==> src/rtl/drac_pkg.sv <==
// Shared definitions for the instruction-queue issue path.
//   ISSUE_WIDTH          : number of queue read ports / rename slots per cycle
//   IQ_FLUSH_HOLD_CYCLES : default number of pop-blocked cycles after a flush
//   iq_ctrl_state_t      : issue controller FSM state
//   iq_thermo()          : pop count -> per-slot valid thermometer
package drac_pkg;

   localparam int unsigned ISSUE_WIDTH          = 2;
   localparam int unsigned IQ_FLUSH_HOLD_CYCLES = 2;

   typedef enum logic [1:0] {
      RUN         = 2'd0,
      SERIAL_WAIT = 2'd1,
      FLUSH_HOLD  = 2'd2
   } iq_ctrl_state_t;

   function automatic logic [ISSUE_WIDTH-1:0] iq_thermo(input logic [1:0] cnt);
      logic [ISSUE_WIDTH-1:0] v;
      v = '0;
      if (cnt >= 2'd1) v[0] = 1'b1;
      if (cnt >= 2'd2) v[1] = 1'b1;
      return v;
   endfunction

endpackage

==> src/rtl/iq_credit_counter.sv <==
// In-flight instruction counter for the issue controller.
// Ports:
//   clk_i, rstn_i : clock, asynchronous active-low reset
//   clear_i       : drop all in-flight instructions (flush); commits ignored
//   pop_i         : instructions issued this cycle (0..2)
//   commit_i      : instructions retired this cycle (0..2)
//   count_o       : current in-flight count
//   free_o        : MAX_INFLIGHT - count_o
module iq_credit_counter
   import drac_pkg::*;
#(
   parameter  int unsigned MAX_INFLIGHT = 16,
   localparam int unsigned CRED_W       = $clog2(MAX_INFLIGHT + 1)
) (
   input  logic              clk_i,
   input  logic              rstn_i,
   input  logic              clear_i,
   input  logic [1:0]        pop_i,
   input  logic [1:0]        commit_i,
   output logic [CRED_W-1:0] count_o,
   output logic [CRED_W-1:0] free_o
);

   localparam int unsigned SUM_W = CRED_W + 1;

   logic [CRED_W-1:0] count_q, count_d;
   logic [SUM_W-1:0]  sum;

   // One extra bit so an over-commit shows up as a set MSB instead of wrapping silently.
   always_comb begin
      sum     = {1'b0, count_q} + SUM_W'(pop_i) - SUM_W'(commit_i);
      count_d = clear_i ? '0 : sum[CRED_W-1:0];
   end

   always_ff @(posedge clk_i or negedge rstn_i) begin
      if (!rstn_i) count_q <= '0;
      else         count_q <= count_d;
   end

   assign count_o = count_q;
   assign free_o  = CRED_W'(MAX_INFLIGHT) - count_q;

   a_no_overcommit : assert property (@(posedge clk_i) disable iff (!rstn_i)
      !clear_i |-> (!sum[CRED_W] && (sum <= SUM_W'(MAX_INFLIGHT))));

endmodule

==> src/rtl/iq_issue_ctrl.sv <==
// Dequeue scheduler for the dual-read instruction queue between ID and rename.
// Decides each cycle how many head entries (0/1/2) to pop, honouring downstream
// readiness, in-flight credits, serializing instructions and flush recovery.
// Ports:
//   clk_i, rstn_i  : clock, asynchronous active-low reset
//   flush_i        : pipeline flush, highest priority
//   iq_num_i       : queue occupancy
//   iq_serial_i    : [0] head serializing, [1] head+1 serializing
//   rn_ready_i     : rename accepts up to two instructions
//   commit_cnt_i   : instructions retired this cycle
//   serial_done_i  : outstanding serializing instruction committed
//   pop_cnt_o      : entries popped this cycle (combinational)
//   slot_valid_o   : thermometer of pop_cnt_o
//   inflight_o     : popped-but-uncommitted count
//   state_o        : FSM state for debug/perf
module iq_issue_ctrl
   import drac_pkg::*;
#(
   parameter  int unsigned NUM_ENTRIES       = 8,
   parameter  int unsigned MAX_INFLIGHT      = 16,
   parameter  int unsigned FLUSH_HOLD_CYCLES = IQ_FLUSH_HOLD_CYCLES,
   localparam int unsigned CNT_W             = $clog2(NUM_ENTRIES) + 1,
   localparam int unsigned CRED_W            = $clog2(MAX_INFLIGHT + 1)
) (
   input  logic                   clk_i,
   input  logic                   rstn_i,
   input  logic                   flush_i,
   input  logic [CNT_W-1:0]       iq_num_i,
   input  logic [1:0]             iq_serial_i,
   input  logic                   rn_ready_i,
   input  logic [1:0]             commit_cnt_i,
   input  logic                   serial_done_i,
   output logic [1:0]             pop_cnt_o,
   output logic [ISSUE_WIDTH-1:0] slot_valid_o,
   output logic [CRED_W-1:0]      inflight_o,
   output logic [1:0]             state_o
);

   localparam int unsigned HOLD_W = $clog2(FLUSH_HOLD_CYCLES + 1);

   iq_ctrl_state_t    state_q, state_d;
   logic [HOLD_W-1:0] hold_q, hold_d;
   logic [1:0]        pop;
   logic [1:0]        num_lim, cred_lim, cap;
   logic              head_serial, next_serial;
   logic [CRED_W-1:0] inflight, free;

   iq_credit_counter #(
      .MAX_INFLIGHT (MAX_INFLIGHT)
   ) u_credit (
      .clk_i    (clk_i),
      .rstn_i   (rstn_i),
      .clear_i  (flush_i),
      .pop_i    (pop_cnt_o),
      .commit_i (commit_cnt_i),
      .count_o  (inflight),
      .free_o   (free)
   );

   // Serial flags only count for slots that actually hold an entry.
   always_comb begin
      head_serial = iq_serial_i[0] && (iq_num_i >= CNT_W'(1));
      next_serial = iq_serial_i[1] && (iq_num_i >= CNT_W'(2));
      num_lim     = (iq_num_i >= CNT_W'(2)) ? 2'd2 : iq_num_i[1:0];
      cred_lim    = (free >= CRED_W'(2)) ? 2'd2 : free[1:0];
      cap         = (num_lim < cred_lim) ? num_lim : cred_lim;
   end

   always_comb begin
      state_d = state_q;
      hold_d  = hold_q;
      pop     = 2'd0;
      if (flush_i) begin
         state_d = FLUSH_HOLD;
         hold_d  = HOLD_W'(FLUSH_HOLD_CYCLES);
      end else begin
         unique case (state_q)
            RUN: begin
               if (rn_ready_i) begin
                  if (head_serial) begin
                     // Serializing head issues alone, only once everything older has committed.
                     if (inflight == '0) begin
                        pop     = 2'd1;
                        state_d = SERIAL_WAIT;
                     end
                  end else if (next_serial) begin
                     pop = (cap > 2'd1) ? 2'd1 : cap;
                  end else begin
                     pop = cap;
                  end
               end
            end
            SERIAL_WAIT: begin
               if (serial_done_i) state_d = RUN;
            end
            FLUSH_HOLD: begin
               if (hold_q <= HOLD_W'(1)) begin
                  state_d = RUN;
                  hold_d  = '0;
               end else begin
                  hold_d = hold_q - HOLD_W'(1);
               end
            end
            default: begin
               state_d = RUN;
               hold_d  = '0;
            end
         endcase
      end
   end

   always_ff @(posedge clk_i or negedge rstn_i) begin
      if (!rstn_i) begin
         state_q <= RUN;
         hold_q  <= '0;
      end else begin
         state_q <= state_d;
         hold_q  <= hold_d;
      end
   end

   assign pop_cnt_o    = rstn_i ? pop : 2'd0;
   assign slot_valid_o = iq_thermo(pop_cnt_o);
   assign inflight_o   = inflight;
   assign state_o      = state_q;

endmodule

==> config.mk <==
export PLATFORM = ihp-sg13g2
export DESIGN_NAME = iq_issue_ctrl
export DESIGN_NICKNAME = d
export VERILOG_FILES = /design/src/rtl/drac_pkg.sv /design/src/rtl/iq_credit_counter.sv /design/src/rtl/iq_issue_ctrl.sv
export SDC_FILE = /design/constraint.sdc
export NUM_CORES = 1
export LEC_CHECK = 0
export ABC_AREA = 1
export BUFFER_PORTS_ARGS = -buffer_cell sg13g2_buf_2
export CORE_AREA = 20 20 83 86
export CTS_BUF_LIST = sg13g2_buf_4
export DETAILED_ROUTE_END_ITERATION = 8
export DIE_AREA = 0 0 103 106
export SLEW_MARGIN = 20
export SYNTH_ARGS = -nofsm -noshare
export SYNTH_HDL_FRONTEND = slang
export SYNTH_SLANG_ARGS = --single-unit
==> constraint.sdc <==
create_clock -name clk_i -period 1.9 [get_ports clk_i]
set_input_delay 0.19 -clock clk_i [delete_from_list [all_inputs] [get_ports clk_i]]
set_output_delay 0.19 -clock clk_i [all_outputs]
set_load 0.02 [all_outputs]
* After elaboration in Yosys (flattened, before gate mapping)
Cells that the tools add are included.
** Word-level totals
- Register bits :: 9
- Latch bits :: 0
- Bits in writable memories :: 0
- Bits in read-only memories :: 0
- Input port bits :: 13
- Output and inout bits :: 11
- Logic and storage cells :: 53
- Memories :: 0
** Cells by class
- Add/sub/neg operators :: 4
- $mul :: 0
- Divide/modulo/power cells :: 0
- $lt $le $gt $ge :: 8
- Equality and inequality tests :: 8
- Shifts and indexed selects :: 0
- Multiplexer cells :: 24
- Bitwise logic cells :: 0
- Reduce and logical (&&, ||, !) cells :: 6
** Operator list (number)
- 2-to-1 mux 2 bit :: 18
- inequality test 3 bit, second input constant :: 5
- one-hot mux 2 bit (3 select lines) :: 1
- adder 5 x 2 -> 5 bit :: 1
- >= comparator 5 x 2 -> 1 bit, second input constant :: 1
- zero test 5 bit :: 1
- 2-to-1 mux 5 bit :: 1
- AND reduction 5 bit :: 1
- subtractor 5 x 2 -> 5 bit :: 1
- subtractor 5 bit, first input constant :: 1
- >= comparator 4 x 1 -> 1 bit, second input constant :: 1
- >= comparator 4 x 2 -> 1 bit, second input constant :: 1
- one-hot mux 2 bit (2 select lines) :: 1
- 2-to-1 mux 1 bit :: 3
- == test 2 x 1 -> 1 bit, second input constant :: 1
- == test 2 bit, second input constant :: 1
- >= comparator 2 x 1 -> 1 bit, second input constant :: 1
- >= comparator 2 bit, second input constant :: 1
- greater-than comparator 2 x 1 -> 1 bit, second input constant :: 1
- less-or-equal comparator 2 x 1 -> 1 bit, second input constant :: 1
- logical AND 1 bit :: 2
- zero test 2 bit :: 1
- < comparator 2 bit :: 1
- inequality test 2 x 1 -> 1 bit, second input constant :: 1
- other kinds (2) :: 2

* Depth between registers and ports, before layout
Gate-level depths: netlist (run 1).
- Depth in word-level cells :: 16
- Depth in mapped cells :: 16
- Depth with buffers taken out :: 16

* Cells and area by module
A second synthesis (run 1) with hierarchy kept.
** Second synthesis, totals
- Cell total of the unflattened synthesis :: 109
- Area, all modules :: 1317.3 µm²
** By module, submodules not included
- iq_credit_counter :: times used 1, cells each 60, area each 738.5 µm², sequential area each 244.9 µm²
- iq_issue_ctrl :: times used 1, cells each 49, area each 578.8 µm², sequential area each 196.0 µm²

* Least setup slack after synthesis (run 1)
No wires, ideal clock.
- Path kind :: reg2reg
- Start point :: register u_credit.count_q[1] (netlist: u_credit.count_o[1])
- End point :: register u_credit.count_q[4] (netlist: u_credit.count_o[4])
- Library setup time :: 118 ps
- Arrival :: 1228 ps
- Data required time :: 1782 ps
- Path slack :: 554 ps
- Cell stages (with the launch flop) :: 17
- Buffers on the path :: 0
- Period minus slack after synthesis :: 1346 ps
- Path through :: dfrbpq_1 -> nand2_1 -> inv_1 -> nand2b_1 -> nand2_2 -> nand2_2 -> nand2_1 -> nand2_1 -> o21ai_1 -> nand2_2 -> nor2_2 -> a21oi_2 -> nor2b_2 -> nand2_2 -> nand2_2 -> nand2b_2 -> nor2b_2
** On the way
- Word-level cells in the longest chain between the ends :: 16
- Elaborated cells on any way between the ends :: 18
- Classes of those cells :: add/sub (3); order compare (3); mux (11); reduce/logical (1)
** Ends and longest elaborated chain
- start: declaration :: RTL line iq_credit_counter.sv:26 : logic [CRED_W-1:0] count_q, count_d;
- start signal: assignment :: RTL line iq_credit_counter.sv:37 : else count_q <= count_d;
- subtractor 5 bit :: RTL line iq_credit_counter.sv:41 : assign free_o = CRED_W'(MAX_INFLIGHT) - count_q;
- >= comparator 5 x 2 -> 1 bit :: RTL line iq_issue_ctrl.sv:65 : cred_lim = (free >= CRED_W'(2)) ? 2'd2 : free[1:0];
- 2-to-1 mux 2 bit :: RTL line iq_issue_ctrl.sv:65
- < comparator 2 bit :: RTL line iq_issue_ctrl.sv:66 : cap = (num_lim < cred_lim) ? num_lim : cred_lim;
- 2-to-1 mux 2 bit :: RTL line iq_issue_ctrl.sv:66
- greater-than comparator 2 x 1 -> 1 bit :: RTL line iq_issue_ctrl.sv:87 : pop = (cap > 2'd1) ? 2'd1 : cap;
- 2-to-1 mux 2 bit :: RTL line iq_issue_ctrl.sv:87
- 2-to-1 mux 2 bit :: RTL line iq_issue_ctrl.sv:86 : end else if (next_serial) begin
- 2-to-1 mux 2 bit :: RTL line iq_issue_ctrl.sv:80 : if (head_serial) begin
- 2-to-1 mux 2 bit :: RTL line iq_issue_ctrl.sv:79 : if (rn_ready_i) begin
- 2-to-1 mux 2 bit :: RTL line iq_issue_ctrl.sv:77 : unique case (state_q)
- 2-to-1 mux 2 bit :: RTL line iq_issue_ctrl.sv:73 : if (flush_i) begin
- 2-to-1 mux 2 bit :: RTL line iq_issue_ctrl.sv:122 : assign pop_cnt_o = rstn_i ? pop : 2'd0;
- adder 5 x 2 -> 5 bit (*) :: RTL line iq_credit_counter.sv:31 : sum = {1'b0, count_q} + SUM_W'(pop_i) - SUM_W'(commit_i);
- subtractor 5 x 2 -> 5 bit (*) :: RTL line iq_credit_counter.sv:31
- 2-to-1 mux 5 bit (*) :: RTL line iq_credit_counter.sv:32 : count_d = clear_i ? '0 : sum[CRED_W-1:0];
- via u_credit.count_d[4] :: RTL line iq_credit_counter.sv:26
The timed path passes the listed nets; every way through them passes the cells marked *.
A chain may end at the register's enable or synchronous reset.

* Final worst setup path (run 1)
- Start point :: register u_credit.count_q[0] (netlist: u_credit.count_o[0])
- End point :: register u_credit.count_q[4] (netlist: u_credit.count_o[4])
The elaborated chain is that of the path after synthesis.

==> results_dict.tcl, run 1 <==
set metrics [dict create \
    status "finished, final reports clean" \
    wl_per_cell_um 19.70 \
    cts_setup_buffers 0 \
    area_growth_pct 19.51 \
    nWellTaps 0 \
    swShare_pct 28.87 \
    slew_viol_final 0 \
    register_area_um2 440.9 \
    p_per_area_nw_per_um2 392.1 \
    max-cap-violations 0 \
    htree_levels 1 \
    num_vias 696 \
    drive_gt1_share_pct 38.81 \
    cts-resized-gates 0 \
    setup_tns_ns 0 \
    clk_pin_slew_ns 0.04 \
    grt_pass1_vias 718 \
    fillCellCount 265 \
    setup.worst_path.end "u_credit.count_o[4]" \
    clkPwrFrac_pct 17.6 \
    fin_area_um2 1579 \
    max_freq_mhz 699.8 \
    placementRows 16 \
    synth_cell_types 23 \
    p_sw_uw 178.7 \
    grt_first_pass_wirelength_um 4053 \
    diodes 0 \
    initialDrtViolationCount 23 \
    dpl-instance-area_um2 1530 \
    rrSetupSlack_ns 0.47 \
    critPathMaxFanout 7 \
    ys_warn_count 1 \
    dp_hpwl_um 2254 \
    die_w_um 103 \
    grt-ovfl-total 0 \
    regToRegStartpoint "u_credit.count_o[0]" \
    syn_avg_cell_area_um2 12.34 \
    ys_seq_area_share_pct 33.38 \
    layout_common_cells "23 x buf_2, 19 x inv_1, 15 x nand2_1" \
    startpoint "u_credit.count_o[0]" \
    num-nets-final 148 \
    synthesis.nets 120 \
    ir_drop_v 0.002486 \
    grt.total_usage_pct 3.487 \
    period_share_pct 75.21 \
    die_y_um 106 \
    cts_root_buf "buf_4" \
    p_comb_share_pct 31.5 \
    clk_latency_ns 0.17 \
    fp.coreArea_um2 3774 \
    netlist_area_um2 1321 \
    finalHoldViolCount 0 \
    crit_path_end_kind "flip-flop" \
    clk_path_buf_depth 2 \
    grt_max_degree 8 \
    die_area_um2 10920 \
    mostFrequentLayoutCell "buf_2" \
    finalSetupViolCount 0 \
    p_leak_nw 140.7 \
    critical_path_class "flip-flop to flip-flop" \
    drtPass1Iterations 4 \
    internal-power_uw 440.1 \
    drc 0 \
    rsz0062_at_grt "false" \
    critical_path_arrival_ns 1.49 \
    cts_sinks 9 \
    p_seq_share_pct 50.9 \
    routed_wirelength_um 2640 \
    r2r_cells 15 \
    clock_skew_ns 0.001800 \
    multi_input_area_um2 742.1 \
    antenna_left 0 \
    holdWs_ns 0.2104 \
    gp_congestion 0.5160 \
    hp-class "input port to flip-flop" \
    cp_data_required_time_ns 1.96 \
    grt_antenna_before_repair 0 \
    synth-seq-cells 9 \
    worst_pin_slew_ns 0.1583 \
    cts_tree "built" \
    startpoint_type "flip-flop" \
    slew-limit-headroom_pct 93.69 \
    cts-buffers-inserted 3 \
    rr_endpoint "u_credit.count_o[4]" \
    period_needed_ns 1.429 \
    io_buffers 23 \
    viasPerCell 5.194 \
    io_pins 24 \
    hold_buffers 0 \
    start_util_pct 35.00 \
    synthCells 107 \
    drv_fanout 0 \
]
==> state kept, by name (all words and copies together) (netlist names) <==
| signal | count |
|---|---|
| hold_q | 2 |
| u_credit.count_o | 5 |
| state_o | 2 |
==> worst max-delay path, stage by stage (launching register included) <==
cell and delay (ns):
dfrbpq_1 0.24, nor2_1 0.10, nand3_1 0.10, nand2_2 0.06
nand2_2 0.05, nand2_1 0.04, nand2_1 0.05, o21ai_1 0.11
nand2_2 0.11, nor2_2 0.08, a21oi_2 0.08, nor2b_2 0.09
nand2_2 0.07, nand3_1 0.05, nand2_1 0.06, nor2b_2 0.04
==> stage by stage <==
stage | power [mW] | utilization [%] | worst slack [ns] | instances
2_1_floorplan | 0.4554 | - | 0.5542 | 107
3_3_place_gp | 0.5113 | 40.53 | 0.4464 | 130
3_5_place_dp | 0.5161 | 40.53 | 0.4070 | 130
4_1_cts | 0.6234 | 41.83 | 0.4569 | 134
5_1_grt | 0.6518 | 41.83 | 0.3549 | 134
6_report | 0.6189 | 41.83 | 0.4710 | 134
==> synth_stat cells <==
master | instances | area share (%)
inv_1 | 18 | 7.4
nand2_1 | 15 | 8.2
nand2_2 | 11 | 9.1
dfrbpq_1 | 9 | 33
nand3_1 | 7 | 4.8
nor2_1 | 6 | 3.3
nor3_1 | 5 | 3.4
o21ai_1 | 5 | 3.4
a21oi_1 | 4 | 2.7
a21oi_2 | 4 | 4.4
nor2_2 | 4 | 3.3
nand2b_1 | 3 | 2.1
nor2b_1 | 3 | 2.1
inv_2 | 2 | 1.1
nor2b_2 | 2 | 1.9
xnor2_1 | 2 | 2.2
a21o_1 | 1 | 0.96
buf_1 | 1 | 0.55
inv_8 | 1 | 1.4
nand2b_2 | 1 | 1.1
nand4_1 | 1 | 0.82
nor3_2 | 1 | 1.2
xor2_1 | 1 | 1.1
==> logic make-up after synthesis <==
group	after synthesis	synth area share (%)
buffers and inverters	22	10.44
and+or+nand+nor	59	41.35
AOI/OAI and AO/OA	14	11.54
xor gates and xnor gates	3	3.297
DFF	9	33.38
==> area by class of cell <==
type / count / area share (%)
clock buffer: 3 / 2.759
clock inverter: 1 / 0.3448
inverter: 21 / 8.276
multi-input combinational: 76 / 47.01
sequential: 9 / 27.93
timing repair buffer: 24 / 13.68
==> power by group through the flow <==
stage	Combinational [mW]	Clock, mW	Sequential (mW)
2_1_floorplan	0.126	0	0.329
4_1_cts	0.198	0.109	0.316
3_3_place_gp	0.193	0	0.319
5_1_grt	0.216	0.117	0.319
3_5_place_dp	0.198	0	0.319
6_report	0.195	0.109	0.315
==> how the worst min path moves through the flow <==
| stage | startpoint | endpoint | depth (start not counted) |
|---|---|---|---|
| 2_1_floorplan | flush_i | u_credit.count_o[3] | 1 |
| 3_3_place_gp | hold_q[1] | hold_q[1] | 2 |
| 3_5_place_dp | hold_q[0] | hold_q[0] | 2 |
| 4_1_cts | serial_done_i | state_o[0] | 4 |
| 5_1_grt | serial_done_i | state_o[0] | 4 |
| 6_report | serial_done_i | state_o[0] | 4 |
==> layer usage <==
layer	share of wire [%]	wire length, um	GRT usage (%)	up-vias
Metal1	-	-	-	392
Metal2	47	1253	7.770	296
Metal3	51	1350	6.353	8
Metal4	1.4	37	0	0
Metal5	0	0	0	-
No activity file was read; power rests on OpenSTA's default activity.
==> inputs of run 2 (changes only) <==
clock period = 1.2 ns   (was 1.9 ns; I/O delays follow)
==> results_dict.tcl, run 2 (same netlist as run 1, synthesis figures left out) <==
set metrics [dict create \
    startpoint "u_credit.count_o[0]" \
    dp.cells 161 \
    multi_input_area_um2 782.0 \
    worst_slack_ns -0.2063 \
    wl_per_cell_um 19.49 \
    finalHoldViolCount 0 \
    critPathMaxFanout 3 \
    initialDrtViolationCount 29 \
    regToRegStartpoint "u_credit.count_o[0]" \
    antenna_left 0 \
    hp-start "serial_done_i" \
    fp.coreArea_um2 3774 \
    fillCellCount 239 \
    io_pins 24 \
    slew-limit-headroom_pct 93.94 \
    violations "negative setup slack" \
    drv_fanout 0 \
    p_leak_nw 117.2 \
    mostFrequentLayoutCell "buf_1" \
    max-cap-violations 0 \
    start_util_pct 35.00 \
    clk_latency_ns 0.17 \
    area_growth_pct 55.63 \
    grt_first_pass_wirelength_um 5616 \
    period_needed_ns 1.406 \
    slew_viol_final 0 \
    num_vias 867 \
    status "complete, but fails checks" \
    hp-class "input port to flip-flop" \
    grt_antenna_before_repair 0 \
    finalSetupViolCount 8 \
    dp_hpwl_um 2774 \
    largest_reg_flops 5 \
    die_w_um 103 \
    holdWs_ns 0.1454 \
    rsz0062_at_grt "true" \
    cts_sinks 9 \
    nWellTaps 0 \
    drc 0 \
    max_freq_mhz 711.1 \
    cp_data_required_time_ns 1.24 \
    io_buffers 23 \
    die_y_um 106 \
    cts-buffers-inserted 3 \
    drtPass1Iterations 2 \
    clk_pin_slew_ns 0.04 \
    htree_levels 1 \
    critical_path_class "flip-flop to flip-flop" \
    cts_root_buf "buf_4" \
    hold_buffers 0 \
    placementRows 16 \
    crit_path_end_kind "flip-flop" \
    critical_path_arrival_ns 1.45 \
    grt-ovfl-total 0 \
    grt_max_degree 6 \
    routed_wirelength_um 3527 \
    clk_path_buf_depth 2 \
    p_per_area_nw_per_um2 531.8 \
    gp_congestion 0.5164 \
    register_area_um2 450.0 \
    layout_common_cells "43 x buf_1, 23 x buf_2, 16 x inv_1" \
    clock_skew_ns 0.002203 \
    ir_drop_v 0.005325 \
    grt_pass1_vias 922 \
    startpoint_type "flip-flop" \
    num-nets-final 195 \
    diodes 0 \
    fin_util_pct 54.47 \
    grt.total_usage_pct 4.701 \
    drive_gt1_share_pct 40.88 \
    viasPerCell 4.790 \
    period_share_pct 117.2 \
    instances_no_fill 181 \
    worst_pin_slew_ns 0.1519 \
    cts_tree "built" \
    die_area_um2 10920 \
]
[run 2: area by class of cell]
class | count | area share [%]
clock buffers | 3 | 2.118
multi-input cells | 76 | 38.04
clock inverters | 1 | 0.2648
inverters | 21 | 6.620
repair buffers | 71 | 31.07
flip-flops and latches | 9 | 21.89
[run 2: per-stage QoR]
stage	total power [mW]	setup WS (ns)	instance area (um2)	TNS, ns
after floorplan	0.7283	-0.08374	1330	-0.1164
after global placement	0.8674	-0.1219	1764	-0.3676
after detailed placement	0.8797	-0.1535	1764	-0.4480
after CTS	1.067	-0.1468	1925	-0.8649
after global routing	1.166	-0.3121	2056	-1.950
final	1.093	-0.2063	2056	-1.070
[run 2: critical path, cell delays in order (launching register included)]
cell	delay, ns
dfrbpq_2	0.20
nor2_2	0.06
nand3_1	0.10
nand2_2	0.06
nand2_2	0.06
nand2_2	0.04
nand2_2	0.05
o21ai_1	0.14
nand2_2	0.09
nor2_2	0.07
a21oi_2	0.08
nor2b_2	0.09
buf_2	0.11
nor3_1	0.04
nor3_2	0.09
[run 2: power by group]
group / total (mW) / internal, mW / switching (mW)
clock: 0.163 / 0.0941 / 0.0692
sequential: 0.494 / 0.470 / 0.0242
combinational: 0.436 / 0.207 / 0.229
[run 2: repair_timing]
item	4_1_cts	5_1_grt
gates resized for setup	5	17
pin swaps	8	8
endpoints found under the setup margin	6	10
setup buffers	16	7
[run 2: metal layers]
layer / up-vias / track usage [%] / wire length, um
Metal4: 0 / 0 / 67
Metal5: - / 0 / 0
Metal1: 487 / - / -
Metal3: 13 / 6.847 / 1506
Metal2: 367 / 12.87 / 1952
[run 2: worst paths after layout]
kind	end	slack [ns]	cells past startpoint
max reg2reg	u_credit.count_o[3]	-0.21	14
max	u_credit.count_o[3]	-0.21	14
min in group asynchronous	u_credit.count_o[1]	0.30	2
min	state_o[0]	0.15	4
min reg2reg	hold_q[1]	0.35	2
max in group asynchronous	u_credit.count_o[4]	0.68	3
==> inputs of run 3 (changes only) <==
clock period = 1.58 ns   (was 1.2 ns; I/O delays follow)
==> results_dict.tcl, run 3 (same netlist as run 1, synthesis figures left out) <==
set metrics [dict create \
    grt_first_pass_wirelength_um 4276 \
    critical_path_arrival_ns 1.44 \
    cts-buffers-inserted 3 \
    nWellTaps 0 \
    antenna_left 0 \
    setup_tns_ns 0 \
    routed-wl-metal3_um 1395 \
    io_buffers 23 \
    gp_congestion 0.5154 \
    die_area_um2 10920 \
    cts_sinks 9 \
    metal4_length_um 25 \
    htree_levels 1 \
    drive_gt1_share_pct 39.71 \
    start_util_pct 35.00 \
    period_share_pct 88.28 \
    clk_path_buf_depth 2 \
    worst_pin_slew_ns 0.2026 \
    cts_root_buf "buf_4" \
    fp.coreArea_um2 3774 \
    finalSetupViolCount 0 \
    crit_path_end_kind "flip-flop" \
    grt_max_degree 8 \
    grt_pass1_vias 730 \
    cts_tree "built" \
    hp-class "input port to async pin" \
    max_freq_mhz 716.9 \
    clk_pin_slew_ns 0.04 \
    startpoint_type "flip-flop" \
    grt-ovfl-total 0 \
    grt_antenna_before_repair 0 \
    p_per_area_nw_per_um2 465.2 \
    ir_drop_v 0.003393 \
    mostFrequentLayoutCell "buf_2" \
    num-nets-final 150 \
    period_needed_ns 1.395 \
    wl_per_cell_um 19.84 \
    max-cap-violations 0 \
    critPathMaxFanout 4 \
    status "finished, final reports clean" \
    clock_skew_ns 0.0001076 \
    dp_hpwl_um 2318 \
    finalHoldViolCount 0 \
    cp_data_required_time_ns 1.63 \
    io_pins 24 \
    rsz0062_at_grt "false" \
    drtPass1Iterations 5 \
    num_vias 723 \
    fin_area_um2 1597 \
    die_y_um 106 \
    die_w_um 103 \
    p_leak_nw 144.2 \
    slew_viol_final 0 \
    diodes 0 \
    layout_common_cells "23 x buf_2, 19 x inv_1, 15 x nand2_1" \
    metal2_length_um 1277 \
    grt.total_usage_pct 3.545 \
    routed_wirelength_um 2698 \
    clk_latency_ns 0.16 \
    critical_path_class "flip-flop to flip-flop" \
    dpl-instance-area_um2 1544 \
    placementRows 16 \
    total_power_uw 742.8 \
    area_growth_pct 20.88 \
    viasPerCell 5.316 \
    slew-limit-headroom_pct 91.92 \
    initialDrtViolationCount 31 \
    drc 0 \
    drv_fanout 0 \
    largest_reg_flops 5 \
]
run 3: worst max-delay path: stages, from the launching register on:
cell,delay (ns)
dfrbpq_1,0.20
inv_2,0.04
nand2_2,0.08
nor2_2,0.08
nand2_2,0.06
a21oi_2,0.10
nand2_2,0.10
nand2_2,0.05
nand3_1,0.09
nand2_2,0.06
nand2_2,0.06
a21oi_2,0.10
nor2b_2,0.07
nand2_2,0.04
nand2_2,0.04
nand2b_2,0.03
nor2b_2,0.09
run 3: what timing repair did:
item | CTS | global route
setup endpoints to repair | 0 | 1
hold buffers | 0 | 0
gates resized for setup | 0 | 2
setup buffers | 0 | 0
run 3: cell type report:
class	instances	area (um2)
multi-input cells	76	742.1
inverters	21	130.6
repair buffers	26	230.4
flip-flops and latches	9	444.5
clock buffers	3	43.55
clock inverters	1	5.443
fillers	243	2177
run 3: report_power, final:
| group | total, mW | internal, mW | switching [mW] |
|---|---|---|---|
| logic | 0.241 | 0.108 | 0.133 |
| registers | 0.380 | 0.355 | 0.0249 |
| clock network | 0.122 | 0.0714 | 0.0508 |
| total | 0.743 | 0.534 | 0.209 |
run 3: through the flow:
stage | util (%) | setup slack [ns] | instances | hold slack [ns]
after floorplan | - | 0.2342 | 107 | 0.2143
after global placement | 40.91 | 0.1633 | 132 | 0.3160
after detailed placement | 40.91 | 0.1093 | 132 | 0.3223
after CTS | 42.21 | 0.1367 | 136 | 0.1814
after global routing | 42.31 | 0.03222 | 136 | 0.1835
final | 42.31 | 0.1851 | 136 | 0.1839
run 3: worst paths after layout:
check | depth (start not counted) | slack, ns | end | start
max in group asynchronous | 2 | 1.13 | u_credit.count_o[3] | rstn_i
max | 16 | 0.19 | u_credit.count_o[4] | state_o[1]
max reg2reg | 16 | 0.19 | u_credit.count_o[4] | state_o[1]
min reg2reg | 2 | 0.34 | hold_q[0] | hold_q[0]
min in group clk_i | 4 | 0.19 | state_o[0] | serial_done_i
min | 1 | 0.18 | state_o[1] | rstn_i
run 3: per-layer routing:
metal	GRT usage [%]	part of all wire, %	vias up
Metal3	6.254	52	9
Metal1	-	-	396
Metal5	0	0	-
Metal2	8.184	47	318
Metal4	0	0.93	0
